<file path="src/rtl/jump_pkg.sv">
// Shared types and default tuning for the player jump controller.
// Trajectory states double as the debug/animation encoding.
package jump_pkg;

  typedef enum logic [1:0] {
    GROUNDED = 2'd0,
    RISING   = 2'd1,
    APEX     = 2'd2,
    FALLING  = 2'd3
  } jstate_t;

  localparam int KEY_JUMP_BIT = 0;

  localparam int DEF_GROUND_Y    = 368;
  localparam int DEF_CEIL_Y      = 2;
  localparam int DEF_JUMP_V      = 6;
  localparam int DEF_GRAV_DIV    = 2;
  localparam int DEF_APEX_FRAMES = 2;
  localparam int DEF_MAX_FALL    = 6;

  // Bits needed to count 0..n-1, never less than one.
  function automatic int cbits(input int n);
    return (n > 1) ? $clog2(n) : 1;
  endfunction

endpackage

</file>
<file path="src/rtl/key_edge_det.sv">
// Registered rising-edge detector for a single key bit.
// The edge is valid for exactly one frame per press.
module key_edge_det (
  input  logic clk_i,
  input  logic rst_i,
  input  logic key_i,
  output logic edge_o
);

  logic key_q;

  always_ff @(posedge clk_i or posedge rst_i) begin
    if (rst_i) key_q <= 1'b0;
    else       key_q <= key_i;
  end

  assign edge_o = key_i & ~key_q;

endmodule

</file>
<file path="src/rtl/jump_ctrl.sv">
// Per-frame vertical velocity generator for the player sprite:
// rise, apex hold and fall with quantised gravity, landing on sprite_y.
module jump_ctrl
  import jump_pkg::*;
#(
  parameter int GROUND_Y    = DEF_GROUND_Y,
  parameter int CEIL_Y      = DEF_CEIL_Y,
  parameter int JUMP_V      = DEF_JUMP_V,
  parameter int GRAV_DIV    = DEF_GRAV_DIV,
  parameter int APEX_FRAMES = DEF_APEX_FRAMES,
  parameter int MAX_FALL    = DEF_MAX_FALL
) (
  input  logic        frame_clk,
  input  logic        Reset,
  input  logic [15:0] keycode,
  input  logic [9:0]  sprite_y,
  output logic [9:0]  up,
  output logic [9:0]  down,
  output logic        airborne,
  output logic [1:0]  jstate
);

  localparam int VMAX = (JUMP_V > MAX_FALL) ? JUMP_V : MAX_FALL;
  localparam int VW   = cbits(VMAX + 1);
  localparam int DW   = cbits(GRAV_DIV);
  localparam int AW   = cbits(APEX_FRAMES);

  jstate_t       state_q, state_d;
  logic [VW-1:0] vel_q, vel_d, vel_n;
  logic [DW-1:0] div_q, div_d;
  logic [AW-1:0] apex_q, apex_d;
  logic [9:0]    up_q, up_d;
  logic [9:0]    down_q, down_d;
  logic          air_q, air_d;

  logic          jump_edge;
  logic          div_wrap;
  logic [10:0]   y_ext;
  logic [10:0]   ceil_lim;
  logic [10:0]   fall_sum;
  logic [9:0]    land_gap;
  logic          unused_keys;

  key_edge_det u_jump_key (
    .clk_i  (frame_clk),
    .rst_i  (Reset),
    .key_i  (keycode[KEY_JUMP_BIT]),
    .edge_o (jump_edge)
  );

  assign unused_keys = ^keycode;

  // Widen to 11 bits so y + vel cannot wrap.
  assign y_ext    = {1'b0, sprite_y};
  assign ceil_lim = 11'(CEIL_Y) + 11'(vel_q);
  assign fall_sum = y_ext + 11'(vel_n);
  assign land_gap = 10'(GROUND_Y) - sprite_y;
  assign div_wrap = (div_q == DW'(GRAV_DIV - 1));

  always_comb begin
    vel_n = vel_q;
    if (div_wrap && (vel_q < VW'(MAX_FALL)))
      vel_n = vel_q + VW'(1);
  end

  always_ff @(posedge frame_clk or posedge Reset) begin
    if (Reset) begin
      state_q <= GROUNDED;
      vel_q   <= '0;
      div_q   <= '0;
      apex_q  <= '0;
      up_q    <= '0;
      down_q  <= '0;
      air_q   <= 1'b0;
    end else begin
      state_q <= state_d;
      vel_q   <= vel_d;
      div_q   <= div_d;
      apex_q  <= apex_d;
      up_q    <= up_d;
      down_q  <= down_d;
      air_q   <= air_d;
    end
  end

  always_comb begin
    state_d = state_q;
    vel_d   = vel_q;
    div_d   = div_q;
    apex_d  = apex_q;
    up_d    = '0;
    down_d  = '0;
    unique case (state_q)
      GROUNDED: begin
        if (jump_edge) begin
          state_d = RISING;
          vel_d   = VW'(JUMP_V);
          div_d   = '0;
          up_d    = 10'd0 - 10'(JUMP_V);
        end
      end
      RISING: begin
        if (y_ext <= ceil_lim) begin
          state_d = FALLING;
          vel_d   = VW'(1);
          div_d   = '0;
          down_d  = 10'd1;
        end else if (div_wrap) begin
          div_d = '0;
          if (vel_q <= VW'(1)) begin
            state_d = APEX;
            vel_d   = '0;
            apex_d  = '0;
          end else begin
            vel_d = vel_q - VW'(1);
            up_d  = 10'd0 - 10'(vel_d);
          end
        end else begin
          div_d = div_q + DW'(1);
          up_d  = 10'd0 - 10'(vel_q);
        end
      end
      APEX: begin
        if (apex_q == AW'(APEX_FRAMES - 1)) begin
          state_d = FALLING;
          vel_d   = VW'(1);
          div_d   = '0;
          down_d  = 10'd1;
        end else begin
          apex_d = apex_q + AW'(1);
        end
      end
      FALLING: begin
        div_d = div_wrap ? '0 : div_q + DW'(1);
        if (y_ext >= 11'(GROUND_Y)) begin
          state_d = GROUNDED;
          vel_d   = '0;
          div_d   = '0;
        end else if (fall_sum >= 11'(GROUND_Y)) begin
          state_d = GROUNDED;
          vel_d   = '0;
          div_d   = '0;
          down_d  = land_gap;
        end else begin
          vel_d  = vel_n;
          down_d = 10'(vel_n);
        end
      end
    endcase
  end

  assign air_d = (state_d != GROUNDED);

  always_comb begin
    up       = up_q;
    down     = down_q;
    airborne = air_q;
    jstate   = state_q;
  end

endmodule
</file>
<file path="config.mk">
export PLATFORM = asap7
export DESIGN_NAME = jump_ctrl
export DESIGN_NICKNAME = d
export VERILOG_FILES = /design/src/rtl/jump_pkg.sv /design/src/rtl/key_edge_det.sv /design/src/rtl/jump_ctrl.sv
export SDC_FILE = /design/constraint.sdc
export NUM_CORES = 1
export LEC_CHECK = 0
export ABC_AREA = 1
export BUFFER_PORTS_ARGS = -buffer_cell BUFx2_ASAP7_75t_R
export CAP_MARGIN = 20
export CORE_UTILIZATION = 45
export CORNER = BC
export DETAILED_ROUTE_END_ITERATION = 10
export HOLD_SLACK_MARGIN = 15.0
export MAX_ROUTING_LAYER = M5
export PLACE_DENSITY = 0.83
export SYNTH_ARGS = -nofsm -noshare
export SYNTH_HDL_FRONTEND = slang
export SYNTH_SLANG_ARGS = --single-unit
</file>
<file path="constraint.sdc">
# times in ps, capacitances in fF
create_clock -name frame_clk -period 250 [get_ports frame_clk]
set_clock_uncertainty 5 [all_clocks]
set_input_delay 12.5 -clock frame_clk [delete_from_list [all_inputs] [get_ports frame_clk]]
set_output_delay 12.5 -clock frame_clk [all_outputs]
set_load 2 [all_outputs]
</file>
==> run metrics, run 1 <==
status completed; pin count of the biggest net entering global routing 17; Fillers 270; R2R cell count 12; std cell rows 25; Hold Crit Class input pin to register; starting density of the core 47.26%; placed cell count 278; Max-Cap Viols 0; WP data arrival 259 ps; CTS tree built; Final Hold Viols 0; first-pass GRT wire length 664 um; Die Wd 9.054 um; final setup violation count 0; RePlAce Congestion 0.5329; First DRT Iteration DRCs 15; DRC errors left 0; Final nets 277; CTS Sinks 16; peak supply drop 6.248 mV; Vias 1,631; Clk pin slew, worst setup/hold paths 22 ps; Avg WL per Cell 1.292 um; Max Buffers Root-to-Sink 2; hpwl dp 317.1 um; final slew viol count 0; r2r endpoint down[2]; Tmin final 241.7 ps; max frequency 4137 MHz; critical path endpoint down[2]; CTS buffer count 3; vias in the first global route 1,521; core area 47.39 um^2; DRT Pass-1 Iters 2; R2R Path Start vel_q[1]; CP Launch Type register; Worst setup EP type register; RSZ-0062 raised after global routing true; H-tree depth 1; root buf cell BUFx2; Non-Filler Instances 298; slew margin rel. 69.32%; PD cells 32,080 nW/um^2; # IOs 51; GR Util All Layers 8.346%; Mapped Avg Cell Area 0.1185 um^2; Yosys reg bits 16; Min-Delay Path Depth 5; Setup WS pre-CTS 4.619 ps; flop2flop setup slack 8 ps; Antenna diodes 0; worst-path cell chain BUFx6f > XOR2x2 > OAI21x1 > NAND2x1 > AOI21x1 > OAI21x1 > NOR2x2 > NOR2x2 > NOR2x2 > NOR2x2 > NAND2x1 > NAND2x1; Post-Syn Area 22.40 um^2; Netlist cell types 29; full die area 81.97 um^2; total power 0.8877 mW; fin crit share 96.70%; slowest CP cell DFFASRHQNx1; Post-DRT Antenna Nets 0; Synth-to-Final Area Change 23.57%; post-synthesis sequential area ratio 27.08%; overall die height 9.054 um; vias per cell 5.473; worst skew pair latency 33 ps; final core occ 58.40%; WP data required 268 ps; yosys warns 1; Port Buffer Count 28; fin area 27.67 um^2; grt ovf 0; CP startpoint vel_q[1]; Setup CP Type register to register; Post-DP Area 25.89 um^2; cell repeated most along the worst path NOR2x2; Mapped Cells 189; LEAKAGE 15.05 nW; share of layout cells above drive strength 1 37.10%; max incr delay on CP 45 ps; PnR worst setup slack 8.254 ps; final WL 385 um; actual slew at the worst max-slew pin 98.18 ps; worst-path maximum fanout 9; Sum Neg Setup Slack 0 ps; worst hold slack 16.76 ps
-- how the worst min path moves through the flow --
stage | startpoint | endpoint | slack [ps]
6_report | sprite_y[0] | down[0] | 17
2_1_floorplan | keycode[0] | u_jump_key.key_q | -2
5_1_grt | sprite_y[0] | down[0] | 18
4_1_cts | sprite_y[9] | down[1] | 15
3_5_place_dp | keycode[0] | u_jump_key.key_q | 10
3_3_place_gp | keycode[0] | u_jump_key.key_q | 10
-- power breakdown --
group	switching (mW)	internal, mW	total (mW)	leakage [nW]
Sequential	0.0222	0.145	0.167	1.83
Combinational	0.372	0.282	0.654	12.9
Clock	0.0323	0.0342	0.0665	0.283
-- kinds of logic (layout without fill, tap and decap cells) --
logic type / after synthesis / after routing / share of synthesized area (%)
AO/OA/AOI/OAI: 43 / 43 / 20.70
XOR/XNOR: 4 / 4 / 2.865
adder cells (fa/ha/maj): 1 / 1 / 0.5859
buffers and inverters: 47 / 85 / 13.93
flip-flops: 16 / 16 / 27.08
other: 2 / 23 / 0.3906
AND/OR/NAND/NOR: 76 / 76 / 34.44
-- cell type report --
type,instances,area (um^2),share of cell area [%]
multi-input cells,124,13.18,47.63
flip-flops and latches,16,6.065,21.92
repair buffers,51,4.082,14.75
inverters,30,1.487,5.374
well taps,50,1.458,5.269
tie cells,23,1.006,3.635
clock buffers,4,0.3937,1.423
-- timing repair --
action                                  in CTS  in global routing
endpoints found under the setup margin       0                  8
endpoints found under the hold margin       23                  3
gates resized for setup                      0                  2
setup buffers                                0                  6
hold buffers                                 9                  1
-- cell usage in the layout, fill, tap and decap left out, drive strengths merged --
cell / netlist / layout
OR4: 1 / 1
DFFASRHQN: 16 / 16
TIELO: 1 / 7
TIEHI: 1 / 16
XOR2: 3 / 3
NAND2: 29 / 29
OR2: 3 / 3
OAI21: 11 / 11
AND3: 5 / 5
AO21: 11 / 11
XNOR2: 1 / 1
NAND3: 7 / 7
AOI21: 14 / 14
AND2: 9 / 9
AO32: 1 / 1
OA211: 2 / 2
NOR2: 22 / 22
MAJ: 1 / 1
OA21: 4 / 4
BUF: 17 / 55
INV: 30 / 30
-- critical path, delay by kind of cell, from the launching register on --
kind / cells / cell delay [ps]
AO/OA/AOI/OAI: 3 / 39
XOR/XNOR: 1 / 28
buffers and inverters: 1 / 19
flip-flops: 1 / 45
AND/OR/NAND/NOR: 7 / 92
-- layer usage --
metal  track usage, %  wire length, um  vias up  share of wire (%)
M5              2.868               17        0                4.4
M1                  -                -      673                  -
M4              1.655               29       17                7.5
M6                  -                0        0                  0
M3              13.05              195       61                 51
M2              13.66              142      880                 37
M7                  -                0        -                  0
-- state kept, by name, summed over array words and instances (netlist names) --
register / cells
up: 4
div_q: 1
jstate: 2
down: 3
vel_q: 3
u_jump_key.key_q: 1
apex_q: 1
airborne: 1
-- synthesized netlist by cell type --
library cell / instances / area (um^2)
AND2x2: 9 / 0.7873
AND3x1: 5 / 0.4374
AO21x1: 11 / 0.9623
AO32x1: 1 / 0.1166
AOI21x1: 14 / 1.633
BUFx12f: 1 / 0.2624
BUFx2: 13 / 0.9477
BUFx6f: 3 / 0.4374
DFFASRHQNx1: 16 / 6.065
INVx1: 26 / 1.137
INVx2: 2 / 0.1166
INVx3: 1 / 0.07290
INVx8: 1 / 0.1458
MAJx2: 1 / 0.1312
NAND2x1: 27 / 2.362
NAND2x2: 2 / 0.2916
NAND3x1: 6 / 0.9623
NAND3x2: 1 / 0.2916
NOR2x1: 17 / 1.487
NOR2x2: 5 / 0.7290
OA211x2: 2 / 0.2333
OA21x2: 4 / 0.4082
OAI21x1: 11 / 1.283
OR2x2: 3 / 0.2624
OR4x1: 1 / 0.1021
TIEHIx1: 1 / 0.04374
TIELOx1: 1 / 0.04374
XNOR2x2: 1 / 0.1604
XOR2x2: 3 / 0.4811
Note: power is estimated with default switching activity, not from simulation.
==> inputs of run 2 (changes only) <==
Settings changed: PLACE_DENSITY 0.83 to 0.84, SYNTH_HIERARCHICAL set to 1, SYNTH_MINIMUM_KEEP_SIZE set to 0.
==> run metrics, run 2 <==
status completed; overall die height 8.955 um; fin crit share 86.38%; std cell rows 25; CP Launch Type register; vias in the first global route 1,529; # IOs 51; M3 Wirelength 198 um; Setup CP Type register to register; post-synthesis sequential area ratio 27.86%; Mapped Cells 191; area leader, netlist DFFASRHQNx1; Antenna diodes 0; worst skew pair latency 32 ps; Vias 1,591; Synth-to-Final Area Change 21.43%; Post-DRT Antenna Nets 0; Clk pin slew, worst setup/hold paths 21 ps; peak supply drop 5.275 mV; DRC errors left 0; final setup violation count 0; grt ovf 0; pin count of the biggest net entering global routing 16; first-pass GRT wire length 641 um; share of the synthesized area in the top cell type 27.86%; Tmin final 216.0 ps; Clock power frac 7.8%; RePlAce Congestion 0.5500; share of layout cells above drive strength 1 30.20%; most frequent cell after synthesis INVx1; final slew viol count 0; max reg flops 4; CTS Sinks 16; WP data required 265 ps; Final Hold Viols 0; worst-path maximum fanout 8; Die Wd 8.955 um; PD cells 31,550 nW/um^2; placed cell count 274; Post-Syn Area 21.77 um^2; Avg WL per Cell 1.271 um; most frequent cells in the layout 48 x BUFx2, 31 x INVx1, 26 x NAND2x1; Netlist cell types 26; starting density of the core 46.66%; Pint 0.4187 mW; full die area 80.19 um^2; First DRT Iteration DRCs 29; final WL 375 um; actual slew at the worst max-slew pin 94.67 ps; Sum Neg Setup Slack 0 ps; top post-synthesis cells by area DFFASRHQNx1 28%, NAND2x1 10%, NOR2x1 9.2%; Mapped Avg Cell Area 0.1140 um^2; WP data arrival 231 ps; Hold Crit Class input pin to asynchronous set/reset pin; CTS tree built; DRT M2 WL 127 um; WL M4 30 um; Post-synth ARST share 100.0%; hpwl dp 315.4 um; CTS buffer count 3; slew margin rel. 70.42%; Non-Filler Instances 295; vias per cell 5.393; Logic pwr share 69.5%; commonest non-fill, non-tap cell in the layout BUFx2; Final nets 274; Most used DFF post-synth DFFASRHQNx1; core area 46.66 um^2; LEAKAGE 13.66 nW; RSZ-0062 raised after global routing false; DRT Pass-1 Iters 3; GR Util All Layers 8.215%; net switching power 0.4153 mW; Yosys reg bits 16; switching share of power 49.80%; Max Buffers Root-to-Sink 2; yosys warns 33; Worst setup EP type register; Post-CTS Setup Repair Bufs 0; Port Buffer Count 28; Max-Cap Viols 0; top cells by count, synth 31 x INVx1, 26 x NAND2x1, 23 x NOR2x1, 17 x AOI21x1; H-tree depth 1; Sequential Power Share 22.7%; root buf cell BUFx2; max frequency 4631 MHz
[run 2: cell types whose count changed in the layout (fill, tap and decap cells not counted), moves of 4 or more]
cell,delta
AO21x1,-7
NOR2x1,+6
BUFx3,-6
INVx1,+6
NOR2x2,-4
OAI21x1,+5
BUFx2,+7
[run 2: worst max-delay path: stages, from the launching register on]
cell         delay, ps
DFFASRHQNx1         73
INVx4               14
AOI21x1             14
NAND2x1             18
AOI21x1             10
NAND2x1             10
AOI21x1             16
NOR2x2              17
OAI21x1             12
NAND2x1              9
[run 2: final cells by class]
class / count / area [um^2]
tap: 50 / 1.458
fill: 278 / 20.22
timing repair buffer: 49 / 3.630
sequential: 16 / 6.065
clock buffer: 4 / 0.3937
multi-input combinational: 118 / 12.25
inverter: 35 / 1.633
tie: 23 / 1.006
[run 2: per-layer routing]
| layer | global-route usage, % | part of all wire, % |
|---|---|---|
| M2 | 12.75 | 34 |
| M3 | 13.52 | 53 |
| M4 | 1.469 | 8.0 |
| M5 | 2.802 | 4.8 |
| M6 | - | 0 |
| M7 | - | 0 |
[run 2: kinds of logic (layout without fill, tap and decap cells)]
kind of cell           Yosys count  count (layout)  share of synthesized area [%]
XOR/XNOR                         4               4                          3.081
AO/OA/AOI/OAI                   42              42                          21.70
other                            3              23                         0.6028
flip-flops                      16              16                          27.86
buffers and inverters           54              88                          15.27
AND/OR/NAND/NOR                 72              72                          31.48
[run 2: metrics by stage]
step | instance area (um^2) | hold WS [ps] | util, % | power, mW | setup WS (ps)
floorplan | 22.64 | -6.601 | - | 0.7104 | 59.36
global placement | 24.80 | 6.259 | 53.16 | 0.7574 | 39.42
detailed placement | 24.80 | 6.357 | 53.16 | 0.7655 | 37.30
CTS | 26.43 | 15.49 | 56.66 | 0.8367 | 35.25
global route | 26.43 | 18.20 | 56.66 | 0.8677 | 25.72
finish | 26.43 | 16.50 | 56.66 | 0.8339 | 34.05
[run 2: timing repair]
action	4_1_cts	5_1_grt
hold buffers	17	0
hold endpoints to repair	25	0
resized for setup	0	0
setup endpoints to repair	0	0
[run 2: power groups by stage]
stage	Combinational [mW]	Sequential [mW]	Clock, mW
floorplan	0.538	0.172	0
CTS	0.581	0.190	0.0659
finish	0.580	0.189	0.0651
global placement	0.565	0.192	0
global route	0.608	0.192	0.0675
detailed placement	0.573	0.192	0
[run 2: final timing paths]
kind                       cells past startpoint               end         from  slack [ps]
max                                            9          airborne     vel_q[2]          34
min                                            6  u_jump_key/key_q        Reset          16
max reg2reg                                    9          airborne     vel_q[2]          34
min reg2reg                                    2            apex_q       apex_q          42
max in group asynchronous                      5           down[1]        Reset         191
min in group frame_clk                         4           down[1]  sprite_y[1]          18
==> inputs of run 3 (changes only) <==
==> constraint.sdc (replaced) <==
# times in ps, capacitances in fF
create_clock -name frame_clk -period 250 [get_ports frame_clk]
set_clock_uncertainty 5 [all_clocks]
set_input_delay 37.5 -clock frame_clk [delete_from_list [all_inputs] [get_ports frame_clk]]
set_output_delay 37.5 -clock frame_clk [all_outputs]
set_load 2 [all_outputs]
==> run metrics, run 3 (synthesis gave the netlist of run 2 again) <==
H-tree depth 1; Max-Cap Viols 0; Post-CTS Setup Repair Bufs 0; flop2flop setup slack 35 ps; final setup violation count 0; Buf/Inv on CP 1; slew margin rel. 70.95%; most frequent cells in the layout 35 x BUFx2, 31 x INVx1, 26 x NAND2x1; Max Buffers Root-to-Sink 2; LEAKAGE 12.86 nW; PD cells 31,860 nW/um^2; Post-DP Area 24.80 um^2; RSZ-0062 raised after global routing false; CTS Sinks 16; final WL 358 um; Worst setup EP type register; Top Family by Delay on Critical Path flip-flops; actual slew at the worst max-slew pin 92.96 ps; PnR worst setup slack 35.45 ps; slowest CP cell DFFASRHQNx1; DRC errors left 0; WP data arrival 228 ps; Hold Crit Class input pin to asynchronous set/reset pin; max incr delay on CP 72 ps; final slew viol count 0; vias per cell 5.342; Post-DRT Antenna Nets 0; worst-path cell chain INVx4 > AOI21x1 > NAND2x1 > AOI21x1 > NAND2x1 > AOI21x1 > NOR2x2 > OAI21x1 > NAND2x1; WP data required 264 ps; Setup CP Type register to register; root buf cell BUFx2; core area 46.66 um^2; Clk pin slew, worst setup/hold paths 19 ps; max frequency 4661 MHz; Port Buffer Count 28; overall die height 8.955 um; Final Hold Viols 0; CP Launch Type register; Fillers 266; Vias 1,501; fin crit share 85.82%; # IOs 51; Antenna diodes 0; fin area 25.31 um^2; share of layout cells above drive strength 1 25.97%; grt ovf 0; commonest non-fill, non-tap cell in the layout BUFx2; Setup WS pre-CTS 37.67 ps; worst skew pair latency 31 ps; first-pass GRT wire length 628 um; worst-path maximum fanout 8; full die area 80.19 um^2; Sum Neg Setup Slack 0 ps; Tmin final 214.5 ps; final core occ 54.25%; status completed; vias in the first global route 1,483; total power 0.8063 mW; std cell rows 25; DRT Pass-1 Iters 2; hpwl dp 320.2 um; starting density of the core 46.66%; RePlAce Congestion 0.5496; Final nets 261; pin count of the biggest net entering global routing 16; Avg WL per Cell 1.274 um; post-cts resize count 0; Die Wd 8.955 um; peak supply drop 5.558 mV; First DRT Iteration DRCs 15; r2r endpoint airborne; CTS tree built; CTS buffer count 3; R2R cell count 9; R2R Path Start vel_q[2]; Synth-to-Final Area Change 16.28%; max reg flops 4; GR Util All Layers 8.038%
==> run 3: routing by layer <==
layer  vias up  wire length, um  global-route usage (%)
M2         785              126                   13.05
M4          17               29                   1.102
M1         626                -                       -
M5           0               17                   2.637
M7           -                0                       -
M6           0                0                       -
M3          73              184                   13.08
==> run 3: worst max path at each step <==
stage               cells past startpoint        to  slack (ps)  startpoint
global route                            8  vel_q[2]          27    vel_q[2]
detailed placement                      8  vel_q[2]          38    vel_q[2]
finish                                  9  airborne          35    vel_q[2]
CTS                                     9  airborne          36    vel_q[2]
floorplan                               9  airborne          59    vel_q[1]
global placement                        8  vel_q[2]          39    vel_q[2]
==> run 3: worst min-delay path: cells and delay by family <==
kind	cells	cell delay, ps
buffers and inverters	4	41
==> run 3: power by group <==
group	switching, mW	leakage (nW)	internal (mW)	total [mW]
combinational	0.341	10.9	0.232	0.573
sequential	0.0410	1.84	0.148	0.189
clock	0.0278	0.130	0.0164	0.0442
total	0.409	12.9	0.397	0.806
==> run 3: layout make-up <==
type                            count  area, um^2  area share [%]
Multi-Input combinational cell    118       12.25           48.39
Sequential cell                    16       6.065           23.96
Timing Repair Buffer               36       2.683           10.60
Inverter                           35       1.633           6.452
Tap cell                           50       1.458           5.760
Tie cell                           23       1.006           3.975
Clock buffer                        3      0.2187          0.8641
==> run 3: repair_timing <==
action	4_1_cts	5_1_grt
endpoints found under the hold margin	2	0
setup endpoints to repair	0	0
hold buffers	4	0
==> run 3: stage by stage <==
step / instances / hold WS, ps
after floorplan: 211 / 18.40
after global placement: 274 / 31.26
after detailed placement: 274 / 31.32
after CTS: 281 / 18.65
after global routing: 281 / 19.53
final: 281 / 19.65
